<file path="config.mk">
export PLATFORM = asap7
export DESIGN_NAME = neuron_update_scheduler_flat
export DESIGN_NICKNAME = d
export VERILOG_FILES = /design/src/rtl/neuron_update_scheduler_if.sv /design/src/rtl/neuron_update_scheduler.sv /design/src/flat_wrapper.sv
export SDC_FILE = /design/constraint.sdc
export NUM_CORES = 1
export LEC_CHECK = 0
export BUFFER_PORTS_ARGS = -buffer_cell BUFx4_ASAP7_75t_R
export CORE_MARGIN = 1
export CORE_UTILIZATION = 30
export CORNER = TC
export DETAILED_ROUTE_END_ITERATION = 12
export PLACE_DENSITY = 0.75
export SYNTH_ARGS = -nofsm -noshare
export SYNTH_HDL_FRONTEND = slang
export SYNTH_SLANG_ARGS = --single-unit
</file>
<file path="constraint.sdc">
# times in ps, capacitances in fF
create_clock -name clk -period 260 [get_ports clk]
set_input_delay 65 -clock clk [delete_from_list [all_inputs] [get_ports clk]]
set_output_delay 65 -clock clk [all_outputs]
set_load 0.5 [all_outputs]
</file>
<file path="src/rtl/neuron_update_scheduler_if.sv">
// Handshake/bus bundle between neuron_update_scheduler (master) and its environment:
// tick control, ping-pong register file port, update unit port and spike stream.
interface neuron_update_scheduler_if #(
    parameter int NR_WIDTH = 56,
    parameter int AW       = 4
);
    logic                step_start;
    logic                freeze;
    logic                busy;
    logic                step_done;
    logic                overrun;
    logic                time_index;
    logic [AW:0]         nr_addr;
    logic                nr_re;
    logic [NR_WIDTH-1:0] nr_rdata;
    logic                nr_we;
    logic [NR_WIDTH-1:0] nr_wdata;
    logic                upd_valid;
    logic [NR_WIDTH-1:0] upd_state;
    logic [NR_WIDTH-1:0] upd_result;
    logic                upd_spike;
    logic                spk_valid;
    logic [AW-1:0]       spk_idx;
    logic                spk_ready;
`ifdef NUS_SPIKE_COUNT_EN
    logic [AW:0]         spike_count;
`endif

    modport master (
`ifdef NUS_SPIKE_COUNT_EN
        output spike_count,
`endif
        input  step_start, freeze, nr_rdata, upd_result, upd_spike, spk_ready,
        output busy, step_done, overrun, time_index, nr_addr, nr_re, nr_we, nr_wdata,
        output upd_valid, upd_state, spk_valid, spk_idx
    );

    modport slave (
`ifdef NUS_SPIKE_COUNT_EN
        input  spike_count,
`endif
        output step_start, freeze, nr_rdata, upd_result, upd_spike, spk_ready,
        input  busy, step_done, overrun, time_index, nr_addr, nr_re, nr_we, nr_wdata,
        input  upd_valid, upd_state, spk_valid, spk_idx
    );
endinterface

</file>
<file path="src/rtl/neuron_update_scheduler.sv">
// Runs one timestep of neuron updates over a two-bank register file: read, update, write back, spike.
// Define NUS_SPIKE_COUNT_EN to add the spike_count output (spikes emitted in the last completed step).
module neuron_update_scheduler #(
    parameter int NR_WIDTH = 56,
    parameter int NR_DEPTH = 16,
    parameter int UPD_LAT  = 1
) (
    input  logic                      clk,
    input  logic                      reset,
    neuron_update_scheduler_if.master bus
);
    localparam int AW = $clog2(NR_DEPTH);
    localparam int LW = (UPD_LAT > 1) ? $clog2(UPD_LAT) : 1;
    localparam logic [AW-1:0] LAST_IDX = AW'(NR_DEPTH - 1);
    localparam logic [LW-1:0] LAT_LAST = LW'(UPD_LAT - 1);

    typedef enum logic [2:0] {
        ST_IDLE  = 3'd0,
        ST_READ  = 3'd1,
        ST_EVAL  = 3'd2,
        ST_WRITE = 3'd3,
        ST_EMIT  = 3'd4,
        ST_HOLD  = 3'd5,
        ST_DONE  = 3'd6
    } state_t;

    state_t        state_r;
    logic [AW-1:0] index_r;
    logic [LW-1:0] lat_cnt_r;
    logic          pending_r;
    logic          busy_r;
    logic          step_done_r;
    logic          overrun_r;
    logic          time_index_r;
    logic [AW:0]   nr_addr_r;
    logic          nr_re_r;
    logic          nr_we_r;
    logic          upd_valid_r;
    logic          spk_valid_r;
    logic [AW-1:0] spk_idx_r;

    logic          start_s;
    logic          advance_s;
    logic          last_s;
    logic [AW-1:0] idx_inc_s;

    // Step launch (possibly deferred by freeze) and completion of the current neuron
    always_comb begin
        start_s   = 1'b0;
        advance_s = 1'b0;
        last_s    = (index_r == LAST_IDX);
        idx_inc_s = index_r + AW'(1);
        if (state_r == ST_IDLE) begin
            start_s = (bus.step_start || pending_r) && !bus.freeze;
        end else if (state_r == ST_WRITE) begin
            advance_s = !bus.upd_spike;
        end else if (state_r == ST_EMIT) begin
            advance_s = bus.spk_ready;
        end else begin
            advance_s = 1'b0;
        end
    end

    // Timestep FSM; strobes are registered so they line up exactly with their state
    always_ff @(posedge clk or posedge reset) begin
        if (reset) begin
            state_r      <= ST_IDLE;
            index_r      <= '0;
            lat_cnt_r    <= '0;
            pending_r    <= 1'b0;
            busy_r       <= 1'b0;
            step_done_r  <= 1'b0;
            overrun_r    <= 1'b0;
            time_index_r <= 1'b0;
            nr_addr_r    <= '0;
            nr_re_r      <= 1'b0;
            nr_we_r      <= 1'b0;
            upd_valid_r  <= 1'b0;
            spk_valid_r  <= 1'b0;
            spk_idx_r    <= '0;
        end else begin
            nr_re_r     <= 1'b0;
            nr_we_r     <= 1'b0;
            upd_valid_r <= 1'b0;
            step_done_r <= 1'b0;
            nr_addr_r   <= '0;

            if (bus.step_start && (state_r != ST_IDLE)) begin
                overrun_r <= 1'b1;
            end

            case (state_r)
                ST_IDLE: begin
                    if (start_s) begin
                        state_r   <= ST_READ;
                        index_r   <= '0;
                        pending_r <= 1'b0;
                        busy_r    <= 1'b1;
                        nr_re_r   <= 1'b1;
                        nr_addr_r <= {time_index_r, {AW{1'b0}}};
                    end else if (bus.step_start) begin
                        pending_r <= 1'b1;
                    end
                end
                ST_READ: begin
                    state_r     <= ST_EVAL;
                    upd_valid_r <= 1'b1;
                    lat_cnt_r   <= '0;
                end
                ST_EVAL: begin
                    if (lat_cnt_r == LAT_LAST) begin
                        state_r   <= ST_WRITE;
                        nr_we_r   <= 1'b1;
                        nr_addr_r <= {~time_index_r, index_r};
                    end else begin
                        lat_cnt_r <= lat_cnt_r + LW'(1);
                    end
                end
                ST_WRITE: begin
                    if (bus.upd_spike) begin
                        state_r     <= ST_EMIT;
                        spk_valid_r <= 1'b1;
                        spk_idx_r   <= index_r;
                    end
                end
                ST_EMIT: begin
                    if (bus.spk_ready) begin
                        spk_valid_r <= 1'b0;
                    end
                end
                ST_HOLD: begin
                    if (!bus.freeze) begin
                        state_r   <= ST_READ;
                        nr_re_r   <= 1'b1;
                        nr_addr_r <= {time_index_r, index_r};
                    end
                end
                ST_DONE: begin
                    state_r      <= ST_IDLE;
                    busy_r       <= 1'b0;
                    time_index_r <= ~time_index_r;
                end
                default: begin
                    state_r     <= ST_IDLE;
                    busy_r      <= 1'b0;
                    spk_valid_r <= 1'b0;
                end
            endcase

            // Neuron finished (written back, spike if any accepted): pick what comes next
            if (advance_s) begin
                if (last_s) begin
                    state_r     <= ST_DONE;
                    index_r     <= '0;
                    step_done_r <= 1'b1;
                end else if (bus.freeze) begin
                    state_r <= ST_HOLD;
                    index_r <= idx_inc_s;
                end else begin
                    state_r   <= ST_READ;
                    index_r   <= idx_inc_s;
                    nr_re_r   <= 1'b1;
                    nr_addr_r <= {time_index_r, idx_inc_s};
                end
            end
        end
    end

    assign bus.busy       = busy_r;
    assign bus.step_done  = step_done_r;
    assign bus.overrun    = overrun_r;
    assign bus.time_index = time_index_r;
    assign bus.nr_addr    = nr_addr_r;
    assign bus.nr_re      = nr_re_r;
    assign bus.nr_we      = nr_we_r;
    assign bus.upd_valid  = upd_valid_r;
    assign bus.spk_valid  = spk_valid_r;
    assign bus.spk_idx    = spk_idx_r;

    // Data words pass straight through, gated so they read as zero outside their strobe
    assign bus.upd_state = upd_valid_r ? bus.nr_rdata : {NR_WIDTH{1'b0}};
    assign bus.nr_wdata  = nr_we_r ? bus.upd_result : {NR_WIDTH{1'b0}};

`ifdef NUS_SPIKE_COUNT_EN
    logic [AW:0] spike_cnt_r;
    logic [AW:0] spike_count_r;

    // Counts accepted spikes in the running step and publishes the total as the step closes
    always_ff @(posedge clk or posedge reset) begin
        if (reset) begin
            spike_cnt_r   <= '0;
            spike_count_r <= '0;
        end else begin
            if (start_s) begin
                spike_cnt_r <= '0;
            end else if ((state_r == ST_EMIT) && bus.spk_ready) begin
                spike_cnt_r <= spike_cnt_r + (AW+1)'(1);
            end
            if (state_r == ST_DONE) begin
                spike_count_r <= spike_cnt_r;
            end
        end
    end

    assign bus.spike_count = spike_count_r;
`endif
endmodule
</file>
<file path="src/flat_wrapper.sv">
// flat-port wrapper written by rule: the top's interface ports become plain ports
module neuron_update_scheduler_flat 
#(
    parameter int NR_WIDTH = 56,
    parameter int NR_DEPTH = 16,
    parameter int UPD_LAT  = 1
)
  (clk, reset, bus_step_start, bus_freeze, bus_nr_rdata, bus_upd_result, bus_upd_spike, bus_spk_ready, bus_busy, bus_step_done, bus_overrun, bus_time_index, bus_nr_addr, bus_nr_re, bus_nr_we, bus_nr_wdata, bus_upd_valid, bus_upd_state, bus_spk_valid, bus_spk_idx);
  neuron_update_scheduler_if #(.NR_WIDTH(NR_WIDTH)) bus_i ();
  input  logic clk;
  input  logic reset;
  input wire logic [$bits(bus_i.step_start)-1:0] bus_step_start;
  input wire logic [$bits(bus_i.freeze)-1:0] bus_freeze;
  input wire logic [$bits(bus_i.nr_rdata)-1:0] bus_nr_rdata;
  input wire logic [$bits(bus_i.upd_result)-1:0] bus_upd_result;
  input wire logic [$bits(bus_i.upd_spike)-1:0] bus_upd_spike;
  input wire logic [$bits(bus_i.spk_ready)-1:0] bus_spk_ready;
  output wire logic [$bits(bus_i.busy)-1:0] bus_busy;
  output wire logic [$bits(bus_i.step_done)-1:0] bus_step_done;
  output wire logic [$bits(bus_i.overrun)-1:0] bus_overrun;
  output wire logic [$bits(bus_i.time_index)-1:0] bus_time_index;
  output wire logic [$bits(bus_i.nr_addr)-1:0] bus_nr_addr;
  output wire logic [$bits(bus_i.nr_re)-1:0] bus_nr_re;
  output wire logic [$bits(bus_i.nr_we)-1:0] bus_nr_we;
  output wire logic [$bits(bus_i.nr_wdata)-1:0] bus_nr_wdata;
  output wire logic [$bits(bus_i.upd_valid)-1:0] bus_upd_valid;
  output wire logic [$bits(bus_i.upd_state)-1:0] bus_upd_state;
  output wire logic [$bits(bus_i.spk_valid)-1:0] bus_spk_valid;
  output wire logic [$bits(bus_i.spk_idx)-1:0] bus_spk_idx;
  assign bus_i.step_start = bus_step_start;
  assign bus_i.freeze = bus_freeze;
  assign bus_i.nr_rdata = bus_nr_rdata;
  assign bus_i.upd_result = bus_upd_result;
  assign bus_i.upd_spike = bus_upd_spike;
  assign bus_i.spk_ready = bus_spk_ready;
  assign bus_busy = bus_i.busy;
  assign bus_step_done = bus_i.step_done;
  assign bus_overrun = bus_i.overrun;
  assign bus_time_index = bus_i.time_index;
  assign bus_nr_addr = bus_i.nr_addr;
  assign bus_nr_re = bus_i.nr_re;
  assign bus_nr_we = bus_i.nr_we;
  assign bus_nr_wdata = bus_i.nr_wdata;
  assign bus_upd_valid = bus_i.upd_valid;
  assign bus_upd_state = bus_i.upd_state;
  assign bus_spk_valid = bus_i.spk_valid;
  assign bus_spk_idx = bus_i.spk_idx;
  neuron_update_scheduler #(.NR_WIDTH(NR_WIDTH), .NR_DEPTH(NR_DEPTH), .UPD_LAT(UPD_LAT)) u_core (.clk(clk), .reset(reset), .bus(bus_i));
endmodule
</file>
# After elaboration in Yosys (flattened, before gate mapping)
# Cells that the tools add are included.
# word_totals
out_inout_bits	129
wordCells	98
inputBits	118
ff_bits	26
# classes
eq_ne	15
n_reduce_logical	19
n_mux	45
addsub	2
n_bitwise	3
# op_table
cell	n
2-to-1 mux 56 bit	2
2-to-1 mux 5 bit	6
2-to-1 mux 3 bit	7
2-to-1 mux 1 bit	20
case mux 3 bit (6 select lines)	1
2-to-1 mux 4 bit	4
case mux 5 bit (3 select lines)	1
OR reduction 5 bit	2
== test 3 bit (second input constant)	3
AND reduction 2 bit	4
nonzero test 2 bit	4
== test 3 x 2 -> 1 bit (second input constant)	2
inequality test 3 x 2 -> 1 bit (second input constant)	2
case mux 1 bit (2 select lines)	3
AND reduction 5 bit	1
adder 4 x 1 -> 4 bit (second input constant)	1
== test 4 bit (second input constant)	1
inequality test 2 x 1 -> 1 bit (second input constant)	2
inequality test 2 bit (second input constant)	2
== test 3 x 1 -> 1 bit (second input constant)	1
logical NOT 3 bit	1
inequality test 3 x 1 -> 1 bit (second input constant)	1
inequality test 3 bit (second input constant)	1
NOT 1 bit	3
7 further kinds	9

# Depth between registers and ports, before layout
# depth
word_depth	8
mapped_depth	6

# Worst setup path after synthesis
# OpenSTA, ideal clock, no wires.
# synth_path
path_type	flip-flop to flip-flop
from	reg u_core.state_r[1]
to	reg u_core.index_r[0]
setup_ps	25.1
stages_incl_launch_ff	6
period_less_slack_ps	236.4
n_path_buf	1
slack_ps	23.6
arrival_ps	211.3
path_cell_list	DFFASRHQNx1 -> BUFx6f -> AND3x2 -> OA211x2 -> OR3x2 -> OAI21x1
# synth_via
elab_chain_cells	6
word_cells_on_any_way	11
cone_classes	2 x eq/ne; 5 x mux; 4 x reduce/logical
# synth_lines
item	line	text
start: declaration	neuron_update_scheduler.sv:27	state_t state_r;
start signal: assignment	neuron_update_scheduler.sv:67	state_r <= ST_IDLE;
start signal: assignment	neuron_update_scheduler.sv:95	state_r <= ST_READ;
start signal: assignment	neuron_update_scheduler.sv:106	state_r <= ST_EVAL;
== test 3 bit	neuron_update_scheduler.sv:57	end else if (state_r == ST_EMIT) begin
2-to-1 mux 1 bit	neuron_update_scheduler.sv:57	
2-to-1 mux 1 bit	neuron_update_scheduler.sv:55	end else if (state_r == ST_WRITE) begin
2-to-1 mux 1 bit	neuron_update_scheduler.sv:53	if (state_r == ST_IDLE) begin
nonzero test 2 bit (no line)	--	
AND reduction 2 bit (no line)	--	
end signal: assignment	neuron_update_scheduler.sv:158	index_r <= idx_inc_s;
end signal: assignment	neuron_update_scheduler.sv:161	index_r <= idx_inc_s;
end: declaration	neuron_update_scheduler.sv:28	logic [AW-1:0] index_r;
# Parallel ways exist; a longest one is shown, timed or not.
# A chain may end at the register's enable or synchronous reset.

# Worst setup path after layout
# layout_path
from	reg u_core.nr_we_r (netlist: u_core.bus.nr_we)
to	out bus_nr_wdata[9]
# layout_via
elab_chain_cells	1
# layout_lines
item	line	text
start: declaration	neuron_update_scheduler.sv:37	logic nr_we_r;
start signal: assignment	neuron_update_scheduler.sv:77	nr_we_r <= 1'b0;
start signal: assignment	neuron_update_scheduler.sv:83	nr_we_r <= 1'b0;
start signal: assignment	neuron_update_scheduler.sv:113	nr_we_r <= 1'b1;
2-to-1 mux 56 bit	neuron_update_scheduler.sv:182	assign bus.nr_wdata = nr_we_r ? bus.upd_result : {NR_WIDTH{1'b0}};
end: declaration	flat_wrapper.sv:25	output wire logic [$bits(bus_i.nr_wdata)-1:0] bus_nr_wdata;
# Every way passes these cells.

==> metrics.md <==
| Metric | Value |
|---|---|
| Status | `finished with violations` |
| Failing checks | `setup timing` |
| Total CTS buffers | `3` |
| Final-stage net count | `651` |
| Vias in the first global route | `3,153` |
| Pre-antenna DRT Iters | `3` |
| Achievable clock frequency | `3566 MHz` |
| Slew Viols, Final | `0` |
| M2 Track Usage GR | `21.18%` |
| Hold slack | `36.54 ps` |
| Largest family of logic cells by synthesized area | `simple AND/OR/NAND/NOR gates` |
| Final instance area | `58.93 sq um` |
| Hold Fails Final Rpt | `0` |
| Routed vias | `3,387` |
| Worst Tran Pin Value | `80.12 ps` |
| Area grow syn2layout | `94.42%` |
| Setup slack, reg-to-reg | `9 ps` |
| Mapped Avg Cell Area | `0.1148 sq um` |
| Row count | `36` |
| Place WS | `8.452 ps` |
| Worst relative slew slack | `74.96%` |
| Crit share post-route | `107.9%` |
| Yosys top cell by area | `AND2x2` |
| ANT nets after route | `0` |
| Hold/Removal Path Class | `in -> reg` |
| Req. time, crit path | `195 ps` |
| Share of the synthesized area in the top cell type | `32.90%` |
| Placed inst area | `57.87 sq um` |
| Critical path launch point type | `flop` |
| Sequential-to-total area share from yosys stat | `31.27%` |
| Final HPWL DP | `1151 um` |
| Origin of the critical flop-to-flop path | `u_core.state_r[1]$_DFFE_PP0P_` |
| CP endpoint kind | `primary output` |
| Iter 0 DRT Violations | `54` |
| # H-tree levels | `1` |
| Xor/xnor share of the synthesized area | `0.5291%` |
| VDD IR max | `0.005915 V` |
| M4 Usage GRT | `6.652%` |
| ANT cells | `0` |
| Most frequent cells in the layout | `BUFx4, AND2x2, INVx1` |
| Layer with the highest usage | `M2` |
| Reg clk slew, reported paths | `44 ps` |
| Clock Tree Buf Depth | `2` |
| Drt drc | `0` |
| Worst Path Arrival | `215 ps` |
| Final Skew | `5.873 ps` |
| Crit path to | `bus_nr_wdata[9]` |
| PD cells | `17,600 nW/um^2` |
| # IOs | `247` |
| Worst setup path startpoint | `u_core.bus.nr_we$_DFF_PP0_` |
| Layout cell share with drive strength beyond 1 | `75.75%` |
| Unique cell type count in the Yosys netlist | `27` |
| RSZ-0062 raised after global routing | `true` |
| Synth Instances | `264` |
| Hold buffers post-CTS | `0` |
| Die width | `12.05 um` |
| CTS Sinks | `25` |
| Port bufs | `246` |
| Simple-gate portion of the synthesized area | `43.72%` |
| Complex-gate fraction of the synthesized area | `14.43%` |
| Core Area | `97.10 sq um` |
| P_leak | `67.07 nW` |
| Max-Cap Viols | `0` |
| Final Routed Wirelength | `1317 um` |
| R2R cell count | `4` |
| Crit Path Class | `reg -> out` |
| Most common cell after layout, fill and taps aside | `BUFx4` |
| Fillers | `546` |
| Setup violations, final | `114` |
| Routed vias/inst | `5.608` |
| Clock root cell | `BUFx2` |
| Critical-path maximum fanout | `29` |
| Top post-synthesis cells by area | `AND2x2, DFFASRHQNx1, BUFx2, INVx1, OA21x2` |
| Grt M3 use | `21.10%` |
| DR WL/cell | `2.180 um` |
| Final worst slack | `-20.45 ps` |
| TritonCTS clock tree | `done` |
| #FFs+latches synth | `25` |
| Main synth FF type | `DFFASRHQNx1` |
| Final setup TNS | `-1923 ps` |
| Die area | `145.2 sq um` |
| Adder-cell area share of the yosys netlist | `0%` |
| Reg2reg end | `u_core.bus.nr_addr[4]$_DFF_PP0_` |
| Gr ovfl total | `0` |
| Mapped cell area | `30.31 sq um` |
| Gr usage total | `10.69%` |
| Async set or reset register ratio after synthesis | `100.0%` |
| Largest net degree at the start of global routing | `30` |
| Starting Density | `31.22%` |
| Die height | `12.05 um` |
| Clk Latency, worst-skew pair | `52 ps` |
| Placer Congestion | `0.5644` |
| Post-layout min period | `280.5 ps` |
| First-pass GRT wire length | `1938 um` |
| Synth warn | `1` |
layer usage:
layer,wire [um],share of wire [%],vias up
M4,187,14,135
M2,440,33,1605
M7,0,0,-
M6,0,0,0
M1,-,-,1328
M5,93,7.1,0
M3,595,45,319
cell families (layout without fill, tap and decap cells):
logic type,after synthesis,in the layout
AND/OR/NAND/NOR,150,150
buffers and inverters,50,294
AO/OA/AOI/OAI,37,37
flip-flops,25,25
other,1,25
XOR/XNOR,1,1
report_power, final:
| group | leakage, nW | switching (mW) | total (mW) | internal [mW] |
|---|---|---|---|---|
| Combinational | 62.7 | 0.285 | 0.793 | 0.508 |
| Sequential | 4.08 | 0.0282 | 0.194 | 0.166 |
| Clock | 0.307 | 0.0364 | 0.0504 | 0.0140 |
area by class of cell:
type | count | area [sq um] | area share [%]
tie | 25 | 1.094 | 1.856
inverter | 28 | 1.254 | 2.128
clock inverter | 1 | 0.08748 | 0.1484
tap | 72 | 2.100 | 3.563
timing repair buffer | 262 | 26.91 | 45.67
sequential | 25 | 9.477 | 16.08
clock buffer | 3 | 0.2187 | 0.3711
multi-input combinational | 188 | 17.79 | 30.18
critical path, cell delays in order, from the launching register on:
cell,delay [ps]
DFFASRHQNx1,66
INVx2,14
BUFx10,29
AND2x2,26
BUFx4,25
Yosys cell counts, types with 2 or more instances:
cell type / instances
AO221x1: 2
INVx1: 28
BUFx3: 2
OR4x1: 4
AND2x2: 114
DFFASRHQNx1: 25
OR3x1: 5
OA211x2: 5
OA21x2: 8
AND3x1: 3
AND4x1: 3
AOI21x1: 2
BUFx2: 18
BUFx6f: 2
OAI21x1: 7
NAND2x1: 8
AO21x1: 6
OR2x2: 3
AO22x1: 3
AOI211x1: 2
NOR2x1: 8
how the worst min path moves through the flow:
stage	from	to	cells after the start
2_1_floorplan	u_core.bus.overrun$_DFFE_PP0P_	u_core.bus.overrun$_DFFE_PP0P_	1
3_3_place_gp	u_core.bus.overrun$_DFFE_PP0P_	u_core.bus.overrun$_DFFE_PP0P_	1
3_5_place_dp	u_core.bus.overrun$_DFFE_PP0P_	u_core.bus.overrun$_DFFE_PP0P_	1
4_1_cts	bus_step_start	u_core.pending_r$_DFFE_PP0P_	3
5_1_grt	bus_step_start	u_core.bus.overrun$_DFFE_PP0P_	3
6_report	bus_step_start	u_core.pending_r$_DFFE_PP0P_	3
sequential cells by signal, summed over array words and instances, names as in the netlist:
signal	flops
u_core.bus.busy	1
u_core.bus.nr_addr	5
u_core.bus.nr_re	1
u_core.bus.nr_we	1
u_core.bus.overrun	1
u_core.bus.spk_idx	4
u_core.bus.spk_valid	1
u_core.bus.step_done	1
u_core.bus.time_index	1
u_core.bus.upd_valid	1
u_core.index_r	4
u_core.pending_r	1
u_core.state_r	3
timing repair:
action,CTS,global route
gates resized for setup,12,0
pin swaps,0,0
cloned,2,0
endpoints found under the setup margin,114,122
setup buffers,0,3
stage by stage:
step	instances	total power [mW]	util, %
after global placement	595	0.9580	59.59
after CTS	601	1.035	60.36
after global routing	604	1.080	60.69
after floorplan	288	0.6124	-
final	604	1.037	60.69
after detailed placement	595	0.9650	59.59
(Power assumes the default switching activity.)
